## src/rtl/if_stage.sv

```systemverilog
// Instruction fetch stage: PC register, IF/ID pipeline register and a halt
// sequencer that lets a fetched halt word drain before fetch stops for good.
module if_stage #(
  parameter logic [31:0] RESET_PC  = 32'h0000_0000,
  parameter int unsigned HALT_WAIT = 2
) (
  input  logic        Clk,
  input  logic        Rst_n,
  input  logic        Stall,
  input  logic        Br_Taken,
  input  logic [31:0] Br_Target,
  input  logic        Jump,
  input  logic [31:0] Jump_Target,
  output logic [31:0] Imem_Addr,
  input  logic [31:0] Imem_Data,
  output logic [31:0] IFID_Inst,
  output logic [31:0] IFID_PC4,
  output logic        IFID_Valid,
  output logic        Halted,
  output logic [31:0] Fetch_Cnt,
  output logic [1:0]  dbg_state
);

  typedef enum logic [1:0] {
    RUN       = 2'd0,
    HALT_PEND = 2'd1,
    HALTED    = 2'd2
  } state_e;

  localparam logic [2:0]  PEND_INIT = HALT_WAIT[2:0];
  localparam logic [5:0]  HALT_OP   = 6'b111111;

  state_e      state_q, state_d;
  logic [31:0] pc_q, pc_d;
  logic [31:0] ifid_inst_q, ifid_inst_d;
  logic [31:0] ifid_pc4_q, ifid_pc4_d;
  logic        ifid_valid_q, ifid_valid_d;
  logic [31:0] fetch_cnt_q, fetch_cnt_d;
  logic [2:0]  pend_cnt_q, pend_cnt_d;

  logic        redirect;
  logic [31:0] target;

  // Branch resolves later in the pipe than jump, so it is the older instruction and wins.
  assign redirect = Br_Taken | Jump;
  assign target   = Br_Taken ? Br_Target : Jump_Target;

  always_comb begin
    state_d      = state_q;
    pc_d         = pc_q;
    ifid_inst_d  = ifid_inst_q;
    ifid_pc4_d   = ifid_pc4_q;
    ifid_valid_d = ifid_valid_q;
    fetch_cnt_d  = fetch_cnt_q;
    pend_cnt_d   = pend_cnt_q;

    case (state_q)
      RUN: begin
        if (redirect) begin
          pc_d         = target;
          ifid_inst_d  = 32'h0000_0000;
          ifid_valid_d = 1'b0;
        end else if (!Stall) begin
          ifid_inst_d  = Imem_Data;
          ifid_pc4_d   = pc_q + 32'd4;
          ifid_valid_d = 1'b1;
          fetch_cnt_d  = fetch_cnt_q + 32'd1;
          if (Imem_Data[31:26] == HALT_OP) begin
            pend_cnt_d = PEND_INIT;
            state_d    = HALT_PEND;
          end else begin
            pc_d = pc_q + 32'd4;
          end
        end
      end

      HALT_PEND: begin
        // A redirect here means the halt sat on a mispredicted path.
        if (redirect) begin
          pc_d         = target;
          ifid_inst_d  = 32'h0000_0000;
          ifid_valid_d = 1'b0;
          pend_cnt_d   = 3'd0;
          state_d      = RUN;
        end else if (!Stall) begin
          ifid_inst_d  = 32'h0000_0000;
          ifid_valid_d = 1'b0;
          pend_cnt_d   = pend_cnt_q - 3'd1;
          if (pend_cnt_q == 3'd1) state_d = HALTED;
        end
      end

      HALTED: begin
        ifid_inst_d  = 32'h0000_0000;
        ifid_valid_d = 1'b0;
      end

      default: state_d = RUN;
    endcase
  end

  always_ff @(posedge Clk or negedge Rst_n) begin
    if (!Rst_n) begin
      state_q      <= RUN;
      pc_q         <= RESET_PC;
      ifid_inst_q  <= 32'h0000_0000;
      ifid_pc4_q   <= 32'h0000_0000;
      ifid_valid_q <= 1'b0;
      fetch_cnt_q  <= 32'h0000_0000;
      pend_cnt_q   <= 3'd0;
    end else begin
      state_q      <= state_d;
      pc_q         <= pc_d;
      ifid_inst_q  <= ifid_inst_d;
      ifid_pc4_q   <= ifid_pc4_d;
      ifid_valid_q <= ifid_valid_d;
      fetch_cnt_q  <= fetch_cnt_d;
      pend_cnt_q   <= pend_cnt_d;
    end
  end

  assign Imem_Addr  = pc_q;
  assign IFID_Inst  = ifid_inst_q;
  assign IFID_PC4   = ifid_pc4_q;
  assign IFID_Valid = ifid_valid_q;
  assign Halted     = (state_q == HALTED);
  assign Fetch_Cnt  = fetch_cnt_q;
  assign dbg_state  = state_q;

endmodule

```

## config.mk

```make
export PLATFORM = ihp-sg13g2
export DESIGN_NAME = if_stage
export DESIGN_NICKNAME = d
export VERILOG_FILES = /design/src/rtl/if_stage.sv
export SDC_FILE = /design/constraint.sdc
export NUM_CORES = 1
export LEC_CHECK = 0
export BUFFER_PORTS_ARGS = -buffer_cell sg13g2_buf_2
export CAP_MARGIN = 10
export CORE_MARGIN = 25
export CORE_UTILIZATION = 47
export DETAILED_ROUTE_END_ITERATION = 7
export HOLD_SLACK_MARGIN = 0.12
export PLACE_DENSITY = 0.75
export SYNTH_ARGS = -nofsm -noshare
export SYNTH_HDL_FRONTEND = slang
export SYNTH_SLANG_ARGS = --single-unit
```

## constraint.sdc

```tcl
create_clock -name Clk -period 1.5 [get_ports Clk]
set_input_delay 0.15 -clock Clk [delete_from_list [all_inputs] [get_ports Clk]]
set_output_delay 0.15 -clock Clk [all_outputs]
set_load 0.05 [all_outputs]
```

* Yosys cells after proc, flatten, opt, wreduce, memory -nomap -nowiden
Index checks and enable logic that the tools add are counted.
Storage, ports and cells: register bits after elaboration 134, output and inout port bits 132, logic and storage cells 63
Operators by class: $add $sub $neg 3, eq/ne operators 12, mux-type cells 29, bitwise gates (word level) 4, reduce and logical (&&, ||, !) cells 8
Operators with widths (number):
- $mux W32 | 9
- $pmux W32 S3 | 1
- $pmux W32 S2 | 1
- $add A32 B1 Y32 const B | 1
- $add A32 B3 Y32 const B | 1
- $mux W3 | 5
- $mux W2 | 6
- $ne A3 B3 Y1 const B | 4
- $ne A2 B2 Y1 const B | 4
- $eq A6 B6 Y1 const B | 1
- $pmux W2 S3 | 1
- $pmux W3 S2 | 1
- $reduce_and A3 Y1 | 2
- $reduce_and A6 Y1 | 1
- $reduce_and A5 Y1 | 1
- $mux W1 | 4
- $reduce_and A4 Y1 | 1
- $eq A3 B1 Y1 const B | 1
- $not A1 Y1 | 3
- $pmux W1 S3 | 1
- $reduce_bool A3 Y1 | 1
- $sub A3 B1 Y3 const B | 1
- $eq A2 B1 Y1 const B | 1
- $eq A2 B2 Y1 const B | 1
- 3 further kinds | 3

* Logic depth before layout (Yosys ltp)
Gate-level depths: netlist (run 1).
depth after elaboration 5, gate-level depth with buffers 10

* Worst setup path after synthesis (run 1)
No wires, ideal clock.
path kind flip-flop to flip-flop, from reg pc_q[3] (netlist: Imem_Addr[3]), to reg pc_q[29] (netlist: Imem_Addr[29]), library setup time 0.122 ns, data arrival time 1.486 ns, required time 1.378 ns, path slack -0.108 ns, cell stages (with the launch flop) 8, buffers on the path 2, period minus slack after synthesis 1.608 ns, cell sequence dfrbpq_1 > buf_8 > nand4_1 > buf_4 > nor4_2 > nand4_1 > or4_1 > nand3_1
On the way: cells in the longest elaborated chain, start to end 5
Ends and longest elaborated chain:
- start: declaration | line 34 | logic [31:0] pc_q, pc_d;
- start signal: assignment | line 113 | pc_q <= pc_d;
- $add A32 B3 Y32 | line 72 | pc_d = pc_q + 32'd4;
- $mux W32 | line 68 | if (Imem_Data[31:26] == HALT_OP) begin
- $mux W32 | line 63 | end else if (!Stall) begin
- $mux W32 | line 59 | if (redirect) begin
- $pmux W32 S2 | line 57 | case (state_q)
No other way between the ends. The select of a mux whose other input is x is not followed. A chain may end at the register's enable or synchronous reset.

* Final worst setup path (run 1)
from reg pc_q[17] (netlist: Imem_Addr[17]), to reg pc_q[22] (netlist: Imem_Addr[22])
Same word-level chain as after synthesis.

==> run metrics, run 1 <==
largest net degree at the start of global routing 17; Clock transition at path regs 30 ps; drt via density just under 6; CP cell instances nand4_1, nor2_1, buf_1, nand3_1, and2_1, nor4_1; top cells by count, synth 134 x dfrbpq_1, 62 x inv_1, 60 x o21ai_1, 58 x nor2_1, 53 x a22oi_1; Final Instance Count excl. Fillers 1141; Final Critical Period between 1000 and 1500 ps; CP Launch Type register; max_cap viols 0; flops & latches, synth 134; Least-Margin Pin Slew 292 ps; Fmax achieved 694 MHz; final hold vios 0; CTS root buffer buf_8; Flop pwr share 0.484; Clock Power Share 0.432; PnR worst setup slack 58.7 ps; Core Rows 42; Switch Pwr approximately 1.9 mW; combinational power share 0.083; required time worst endpoint ~1700 ps; tap cells 0; predominant post-synthesis flop cell dfrbpq_1; num ports 233; CP endpoint kind register; Tcrit/Tclk final 0.961; die area 44900 um^2; cell total after placement between 1000 and 1500; H-tree depth 5; outcome finished, violations left; ANT nets after route 0; P_leak 660 nW; area leader, netlist dfrbpq_1; Placed Area 14800 um^2; Layout Nets between 1000 and 1500; CTS tree done; final antenna diode count 0; total CTS buffers 49; Die Ht around 210 um; via count 6721; Peak VDD IR 8.39 mV; Net Sw Frac 0.181; Syn Nets 833; Clock Skew approximately 13 ps; yosys warns 1; max incr delay on CP between 200 and 300 ps; count leader, synth dfrbpq_1; Synth Cell Area 12300 um^2; CORE AREA 25600 um^2; slowest CP cell nor2_1; final core utilization 0.682; fillers 1184; drt wl/cell 29.4 um; pre-CTS setup slack -28.8 ps; PD cells around 590 nW/um^2; Remaining DRCs 0; Worst-Skew Late Latency 370 ps; main area contributors after synthesis dfrbpq_1 53%, xnor2_1 4.7%, a22oi_1 4.7%, o21ai_1 4.4%, a21oi_1 3.5%; initial antenna violation count 0; Hold Crit Class input pin to register; Reg area between 6000 and 7000 um^2; Slew HR 0.884; Post-Route WL 33500 um; unrepaired setup endpoints after global routing true; drt pass-1 iters 4; GR Overflow Total 0; Multi-input gate area between 4000 and 5000 um^2; number of global-route vias before repair 6767; HPWL Detailed 25300 um; Crit Path Max Fanout 6; syn_area_per_cell 16.8 um^2; Critical Path AT ~1700 ps; final instance area 17500 um^2; GRT Total Usage 0.0979; failing checks max-fanout violations; area grow syn2layout 41.8%; Synth top area share 0.533; Starting Density 0.481; cell count after synthesis 732; internal power 8.45 mW; Max Root-Sink Buffers 3; gpl congestion 0.569; Final setup viols 0; post-synthesis cell type count 30; iteration-0 DRC count of the detailed router around 410; IO Port Bufs 232; max-fanout violation count 1; Die Wd 212 um; Clock Sinks 134; Setup CP Type register to register; ratio of cells with drive above 1 in the final layout 0.277; first-pass GRT wire length 49800 um; Slew Viols, Final 0; sequential share of the synthesized area 0.533
-- final timing paths --
check	from	endpoint	slack (ps)	cells after the start
hold / removal	Jump_Target[31]	Imem_Addr[31]$_DFFE_PN0P_	120	4
setup reg to reg	Imem_Addr[17]$_DFFE_PN0P_	Imem_Addr[22]$_DFFE_PN0P_	60	6
setup / recovery	Imem_Addr[17]$_DFFE_PN0P_	Imem_Addr[22]$_DFFE_PN0P_	60	6
max in group asynchronous	Rst_n	Fetch_Cnt[9]$_DFFE_PN0P_	590	5
min in group asynchronous	Rst_n	Imem_Addr[26]$_DFFE_PN0P_	400	2
hold reg to reg	Fetch_Cnt[31]$_DFFE_PN0P_	Fetch_Cnt[31]$_DFFE_PN0P_	280	1
-- metal layers --
metal | global-route usage | up-vias | wire length [um]
Metal5 | 0 | - | 0
Metal4 | 0.00331 | 0 | 1350
Metal3 | 0.145 | 170 | 13900
Metal2 | 0.256 | 3110 | 18300
Metal1 | - | 3441 | -
-- stage by stage --
step,hold slack [ps],total power [mW],TNS [ps]
floorplan,247,5.45,-28.6
global placement,270,5.77,0
detailed placement,272,5.78,-28.8
CTS,120,10.3,0
global route,125,10.6,-301
finish,124,10.3,0
-- power groups by stage --
stage                     sequential, mW  clock, mW  combinational (mW)
after floorplan                     5.20          0               0.253
after global placement              5.02          0               0.741
after detailed placement            5.03          0               0.749
after CTS                           4.99       4.48               0.856
after global routing                5.01       4.67               0.921
final                               5.00       4.46               0.861
-- area by class of cell --
type | instances | area share
Multi-Input combinational cell | 481 | 0.284
Inverter | 62 | 0.0193
Sequential cell | 134 | 0.376
Clock inverter | 6 | 0.00187
Clock buffer | 49 | 0.0862
Timing Repair Buffer | 409 | 0.232
-- flip-flops by register name, indices dropped and copies added (netlist names) --
register	cells
Imem_Addr	32
pend_cnt_q	3
IFID_PC4	32
Fetch_Cnt	32
IFID_Inst	32
IFID_Valid	1
dbg_state	2
-- kinds of logic (layout without fill, tap and decap cells) --
logic type	Yosys count	after routing	share of synthesized area
AOI/OAI and AO/OA	172	172	0.138
DFF	134	134	0.533
and+or+nand+nor	232	232	0.169
muxes	16	16	0.0236
buffers and inverters	117	526	0.0641
xor gates and xnor gates	61	61	0.0719
-- worst max-delay path, delay by kind of cell, from the launching register on --
family | cells | cell delay [ps]
simple gates | 5 | 900
flops | 1 | 230
buf+inv | 1 | 170
-- cell usage in the layout, fill, tap and decap left out, types with 16 or more instances in the layout --
master	count
buf_2	253
dfrbpq_1	131
buf_1	89
inv_1	68
o21ai_1	60
dlygate4sd3_1	60
nor2_1	57
a22oi_1	53
nand2_1	48
a21oi_1	48
xnor2_1	40
buf_8	36
nand4_1	25
nand2b_1	24
nand3_1	21
xor2_1	21
mux2_1	16
buf_16	16
-- timing repair --
item	4_1_cts	5_1_grt
endpoints found under the setup margin	7	30
pin swaps	3	3
setup buffers	3	5
endpoints found under the hold margin	55	0
hold buffers	60	0
resized for setup	0	3
(Power assumes the default switching activity.)
==> run 2, diff against run 1 <==
ABC_AREA = 1   (was unset)
==> run 2 against run 1 <==
  * The run ends with max-fanout violations, negative setup slack unresolved
  * First-iteration DRC count is 1.9% higher
  * Sequential power is 5.2% lower
  * Via count hardly changed
  * Total power is 6.4% lower
  * Flip-flop and latch count stayed put
  * Design area is 4.1% higher
  * Global-route usage is 0.40 points higher
  * Clock power hardly changed
  * Sequential share of layout area is 1.4 points lower
==> run metrics, run 2 <==
Peak VDD IR 41.9 mV; first-pass GRT wire length 51200 um; CP Launch Type register; most common cell after layout, fill and taps aside buf_2; unrepaired setup endpoints after global routing true; Least-Margin Pin Slew 263 ps; Worst-Skew Late Latency 370 ps; failing checks max-fanout violations, negative setup slack; fillers about 1100; commonest non-fill, non-tap cells in the layout 252 x buf_2, 157 x buf_1, 126 x dfrbpq_1; max incr delay on CP about 190 ps; Crit Path Max Fanout 5; Critical Path AT 2400 ps; iteration-0 DRC count of the detailed router 421; GRT Total Usage 0.102; Setup CP Type register to register; final core utilization 0.716; worst r2r dst Imem_Addr[29]$_DFFE_PN0P_; die area 44200 um^2; via count approximately 6700; final antenna diode count 0; Synth top area share 0.544; Starting Density 0.476; tap cells 0; CTS root buffer buf_8; largest delay contributor family on the critical path simple AND/OR/NAND/NOR gates; Worst Hold Margin 129 ps; initial antenna violation count 0; post-synthesis cell type count 28; P_leak 614 nW; Fmax achieved 463 MHz; predominant post-synthesis flop cell dfrbpq_1; CP endpoint kind register; drt pass-1 iters 4; final hold vios 0; Multi-input gate area around 4900 um^2; R2R Path Start Imem_Addr[2]$_DFFE_PN0P_; Max Root-Sink Buffers 3; Slew Viols, Final 0; flops & latches, synth 134; critical path endpoint Imem_Addr[29]$_DFFE_PN0P_; ANT nets after route 0; Post-Route WL roughly 34000 um; setup_tns -21220 ps; count leader, synth dfrbpq_1; Clock Skew 7.98 ps; area leader, netlist dfrbpq_1; Synth Cell Area 12100 um^2; Hold Crit Class input pin to register; CP cell instances nand3_1, nor3_2, nand4_1, buf_2, nor3_2, nand4_1, nor3_2, nand4_1, nor3_2, nand4_1, nor3_2, nand2_1, xnor2_1, o21ai_1, nand2_1; PnR worst setup slack -661 ps; IO Port Bufs approximately 230; required time worst endpoint 1740 ps; cell count after synthesis 724; Final Critical Period 2160 ps; Clock transition at path regs 30 ps; slowest CP cell nor3_2; critical path launch point Imem_Addr[2]$_DFFE_PN0P_; yosys warns 1; Syn Nets 825; WP buf/inv 1; main area contributors after synthesis dfrbpq_1 54%, o21ai_1 6.8%, nand2_1 5.5%, mux2_1 5.1%, xnor2_1 4.6%; drt via density 5.46; number of global-route vias before repair approximately 7000; num ports 233; Slew HR 0.895; sequential share of the synthesized area 0.544; largest net degree at the start of global routing 17; R2R depth 15; Worst path depth 15; CTS tree done; Die Ht 210 um; Die Wd around 210 um; syn_area_per_cell 16.7 um^2; area grow syn2layout 50.5%; total CTS buffers 49; Layout Nets about 1300; top cells by count, synth 134 x dfrbpq_1, 99 x inv_1, 92 x nand2_1, 90 x o21ai_1, 57 x a21oi_1; Remaining DRCs 0; GR Overflow Total 0; HPWL Detailed 24600 um; ratio of cells with drive above 1 in the final layout 0.313; CP most frequent cell nor3_2; Tcrit/Tclk final 1.44; Core Rows 42; max_cap viols 0; outcome finished, violations left; max-fanout violation count 1; CORE AREA 25400 um^2; H-tree depth 5; Final setup viols 46; Worst R2R Setup Slack -660 ps; Clock Sinks ~130; Reg area 6580 um^2; drt wl/cell 27.8 um; gpl congestion 0.603; PD cells about 530 nW/um^2
## run 2: cell types whose count changed in the layout (fill, tap and decap cells not counted), moves of 27 or more
cell	before	now
a22oi_1	53	7
buf_1	89	157
inv_1	68	101
nand2_1	48	75
nor2_1	57	16
o21ai_1	60	90
## run 2: layer usage
metal,GRT usage,routed length (um),vias up,share of wire
Metal5,0,4,-,0.00012
Metal1,-,-,3499,-
Metal2,0.254,18000,3086,0.53
Metal4,0.00266,841,2,0.025
Metal3,0.161,15300,128,0.45
## run 2: logic make-up after synthesis
family          count (synthesis)  synth area share
simple gates                  222             0.158
compound gates                155             0.118
flops                         134             0.544
buf+inv                       129            0.0687
xor+xnor                       49            0.0589
mux                            35            0.0527
## run 2: worst register-to-register path: stages, from the launching register on
cell and delay, ps:
dfrbpq_2 180, nand3_1 130, nor3_2 100, nand4_1 110, buf_2 100, nor3_2 80, nand4_1 140, nor3_2 120
nand4_1 170, nor3_2 120, nand4_1 170, nor3_2 190, nand2_1 100, xnor2_1 130, o21ai_1 100, nand2_1 70
## run 2: how the worst min path moves through the flow
stage / startpoint / end / depth (start not counted)
after CTS: Jump_Target[23] / Imem_Addr[23]$_DFFE_PN0P_ / 6
after global routing: Jump_Target[12] / Imem_Addr[12]$_DFFE_PN0P_ / 4
after floorplan: Rst_n / Fetch_Cnt[10]$_DFFE_PN0P_ / 0
after global placement: IFID_Inst[13]$_DFFE_PN0P_ / IFID_Inst[13]$_DFFE_PN0P_ / 2
after detailed placement: IFID_Inst[2]$_DFFE_PN0P_ / IFID_Inst[2]$_DFFE_PN0P_ / 2
final: Jump_Target[12] / Imem_Addr[12]$_DFFE_PN0P_ / 4
## run 2: where the power goes
part	switching (mW)	internal, mW
Combinational	0.202	0.229
Sequential	0.00987	4.73
Clock	1.30	3.18
## run 2: repair_timing
action	CTS	global route
endpoints found under the hold margin	58	1
endpoints found under the setup margin	45	96
pin swaps	16	22
setup buffers	63	21
hold buffers	62	1
resized for setup	16	28
## run 2: per-stage QoR
stage	cell area, um^2	total power, mW	cells	setup slack [ps]
final	18200	9.66	1229	-661
after global routing	18200	9.89	1229	-868
after CTS	18200	9.67	1254	-644
after detailed placement	15200	5.09	1077	-662
after global placement	15200	5.09	1077	-513
after floorplan	12200	4.91	724	-1040
## run 2: cell type report
type	count	share of cell area
sequential	134	0.362
multi-input combinational	461	0.270
timing repair buffer	478	0.253
clock buffer	51	0.0836
inverter	99	0.0301
clock inverter	6	0.00180
==> run 3, diff against run 2 <==
CORE_UTILIZATION = 30   (was 47)
PLACE_DENSITY = 0.49   (was 0.75)
clock period = 2.69 ns   (was 1.5 ns; I/O delays follow)
==> run 3 against run 2 <==
  * The run ends with max-fanout violations unresolved
  * Cell count fell by 11%
  * Core utilization shrank 29 points
  * Global-route usage decreased by 3.5 points
  * Die area rose by 42%
  * Critical path type unchanged
  * Critical endpoint is now Imem_Addr[30]$_DFFE_PN0P_
==> run metrics, run 3 (synthesis gave the netlist of run 2 again) <==
Clock transition at path regs 30 ps; IO Port Bufs 232; Fmax achieved between 400 and 500 MHz; Final Instance Count excl. Fillers approximately 1100; ANT nets after route 0; CTS root buffer buf_8; outcome finished, violations left; GR Overflow Total 0; Setup CP Type register to register; CP endpoint kind register; Switch Pwr around 0.85 mW; Slew HR 0.892; via count ~5900; required time worst endpoint about 2900 ps; Die Ht 251 um; tap cells 0; num ports roughly 230; Layout Nets 1191; Post-Route WL 32100 um; Peak VDD IR 4.97 mV; Critical Path AT 2690 ps; PD cells around 320 nW/um^2; PnR worst setup slack 244 ps; Clock Skew between 6 and 7 ps; Worst-Skew Late Latency around 370 ps; drt pass-1 iters 4; Remaining DRCs 0; CP Launch Type register; gpl congestion 0.591; ratio of cells with drive above 1 in the final layout 0.283; final hold vios 0; number of global-route vias before repair 6454; area grow syn2layout 37.2%; final core utilization 0.421; Power, Total 5.35 mW; most common cell after layout, fill and taps aside buf_2; Net Sw Frac 0.158; Max Root-Sink Buffers 3; initial antenna violation count 0; failing checks max-fanout violations; Clock Sinks 134; Final Critical Period 2450 ps; Crit Path Max Fanout 6; die area 62800 um^2; HPWL Detailed approximately 26000 um; combinational power share 0.039; Starting Density 0.307; final antenna diode count 0; Flop pwr share 0.494; drt via density 5.37; commonest non-fill, non-tap cells in the layout 235 x buf_2, 134 x dfrbpq_1, 105 x inv_1; Die Wd 251 um; internal power between 4 and 5 mW; Core Rows 52; Least-Margin Pin Slew 272 ps; CORE AREA between 30000 and 40000 um^2; Worst R2R Setup Slack 240 ps; Tcrit/Tclk final 0.909; max_cap viols 0; Slew Viols, Final 0; iteration-0 DRC count of the detailed router approximately 220; pre-CTS setup slack 3.64 ps; Final setup viols 0; first-pass GRT wire length 46800 um; drt wl/cell 29.3 um; CTS tree done; GRT Total Usage 0.0672; H-tree depth 5; Hold Crit Class input pin to async pin; total CTS buffers roughly 50; cell total after placement 1000; max-fanout violation count 1; largest net degree at the start of global routing 17; Clock Power Share 0.468; P_leak 1540 nW
-- run 3: worst paths after layout --
path | from | endpoint | depth (start not counted)
max reg2reg | Imem_Addr[3]$_DFFE_PN0P_ | Imem_Addr[30]$_DFFE_PN0P_ | 17
max | Imem_Addr[3]$_DFFE_PN0P_ | Imem_Addr[30]$_DFFE_PN0P_ | 17
min in group Clk | Stall | Fetch_Cnt[4]$_DFFE_PN0P_ | 4
min reg2reg | IFID_Inst[31]$_DFFE_PN0P_ | IFID_Inst[31]$_DFFE_PN0P_ | 2
max in group asynchronous | Rst_n | Imem_Addr[4]$_DFFE_PN0P_ | 4
min | Rst_n | IFID_PC4[24]$_DFFE_PN0P_ | 1
-- run 3: timing repair --
item                       CTS  global route
setup endpoints to repair    2            12
gates resized for setup      0             8
setup buffers                2             5
hold endpoints to repair    32             0
hold buffers                32             0
pin swaps                    1             2
-- run 3: metrics by stage --
step           hold WS (ps)  setup TNS, ps  area, um^2
2_1_floorplan           300              0       12100
3_3_place_gp            277              0       14400
3_5_place_dp            281              0       14400
4_1_cts                 122              0       16500
5_1_grt                 132          -20.7       16600
6_report                147              0       16600
-- run 3: area by class of cell --
type / count / area, um^2
clock buffer: 49 / 1500
clock inverter: 6 / 32.7
fill: 2416 / 22800
inverter: 99 / 539
multi-input combinational: 461 / 4710
sequential: 134 / 6560
timing repair buffer: 345 / 3220
-- run 3: power groups by stage --
stage | clock network [mW] | registers (mW) | logic (mW)
finish | 2.50 | 2.64 | 0.207
global route | 2.66 | 2.64 | 0.228
CTS | 2.55 | 2.64 | 0.211
detailed placement | 0 | 2.66 | 0.181
global placement | 0 | 2.66 | 0.181
floorplan | 0 | 2.68 | 0.0569
-- run 3: metal layers --
| metal | global-route usage | vias up | wire length (um) |
|---|---|---|---|
| Metal5 | 0 | - | 0 |
| Metal4 | 0.000834 | 0 | 341 |
| Metal3 | 0.123 | 34 | 16200 |
| Metal2 | 0.146 | 2625 | 15600 |
| Metal1 | - | 3213 | - |
-- run 3: critical path, stage by stage, from the launching register on --
cell and delay [ps]:
dfrbpq_1 220, nand3_1 140, nor3_2 100, nand4_1 100
buf_2 110, nor3_2 130, nand4_1 140, buf_2 110
nor3_2 130, nand4_1 180, nor3_2 170, nand4_1 190
nor3_2 220, nand3_1 160, nand2_1 100, nand2_2 60
nand2_2 40, nand2_2 30
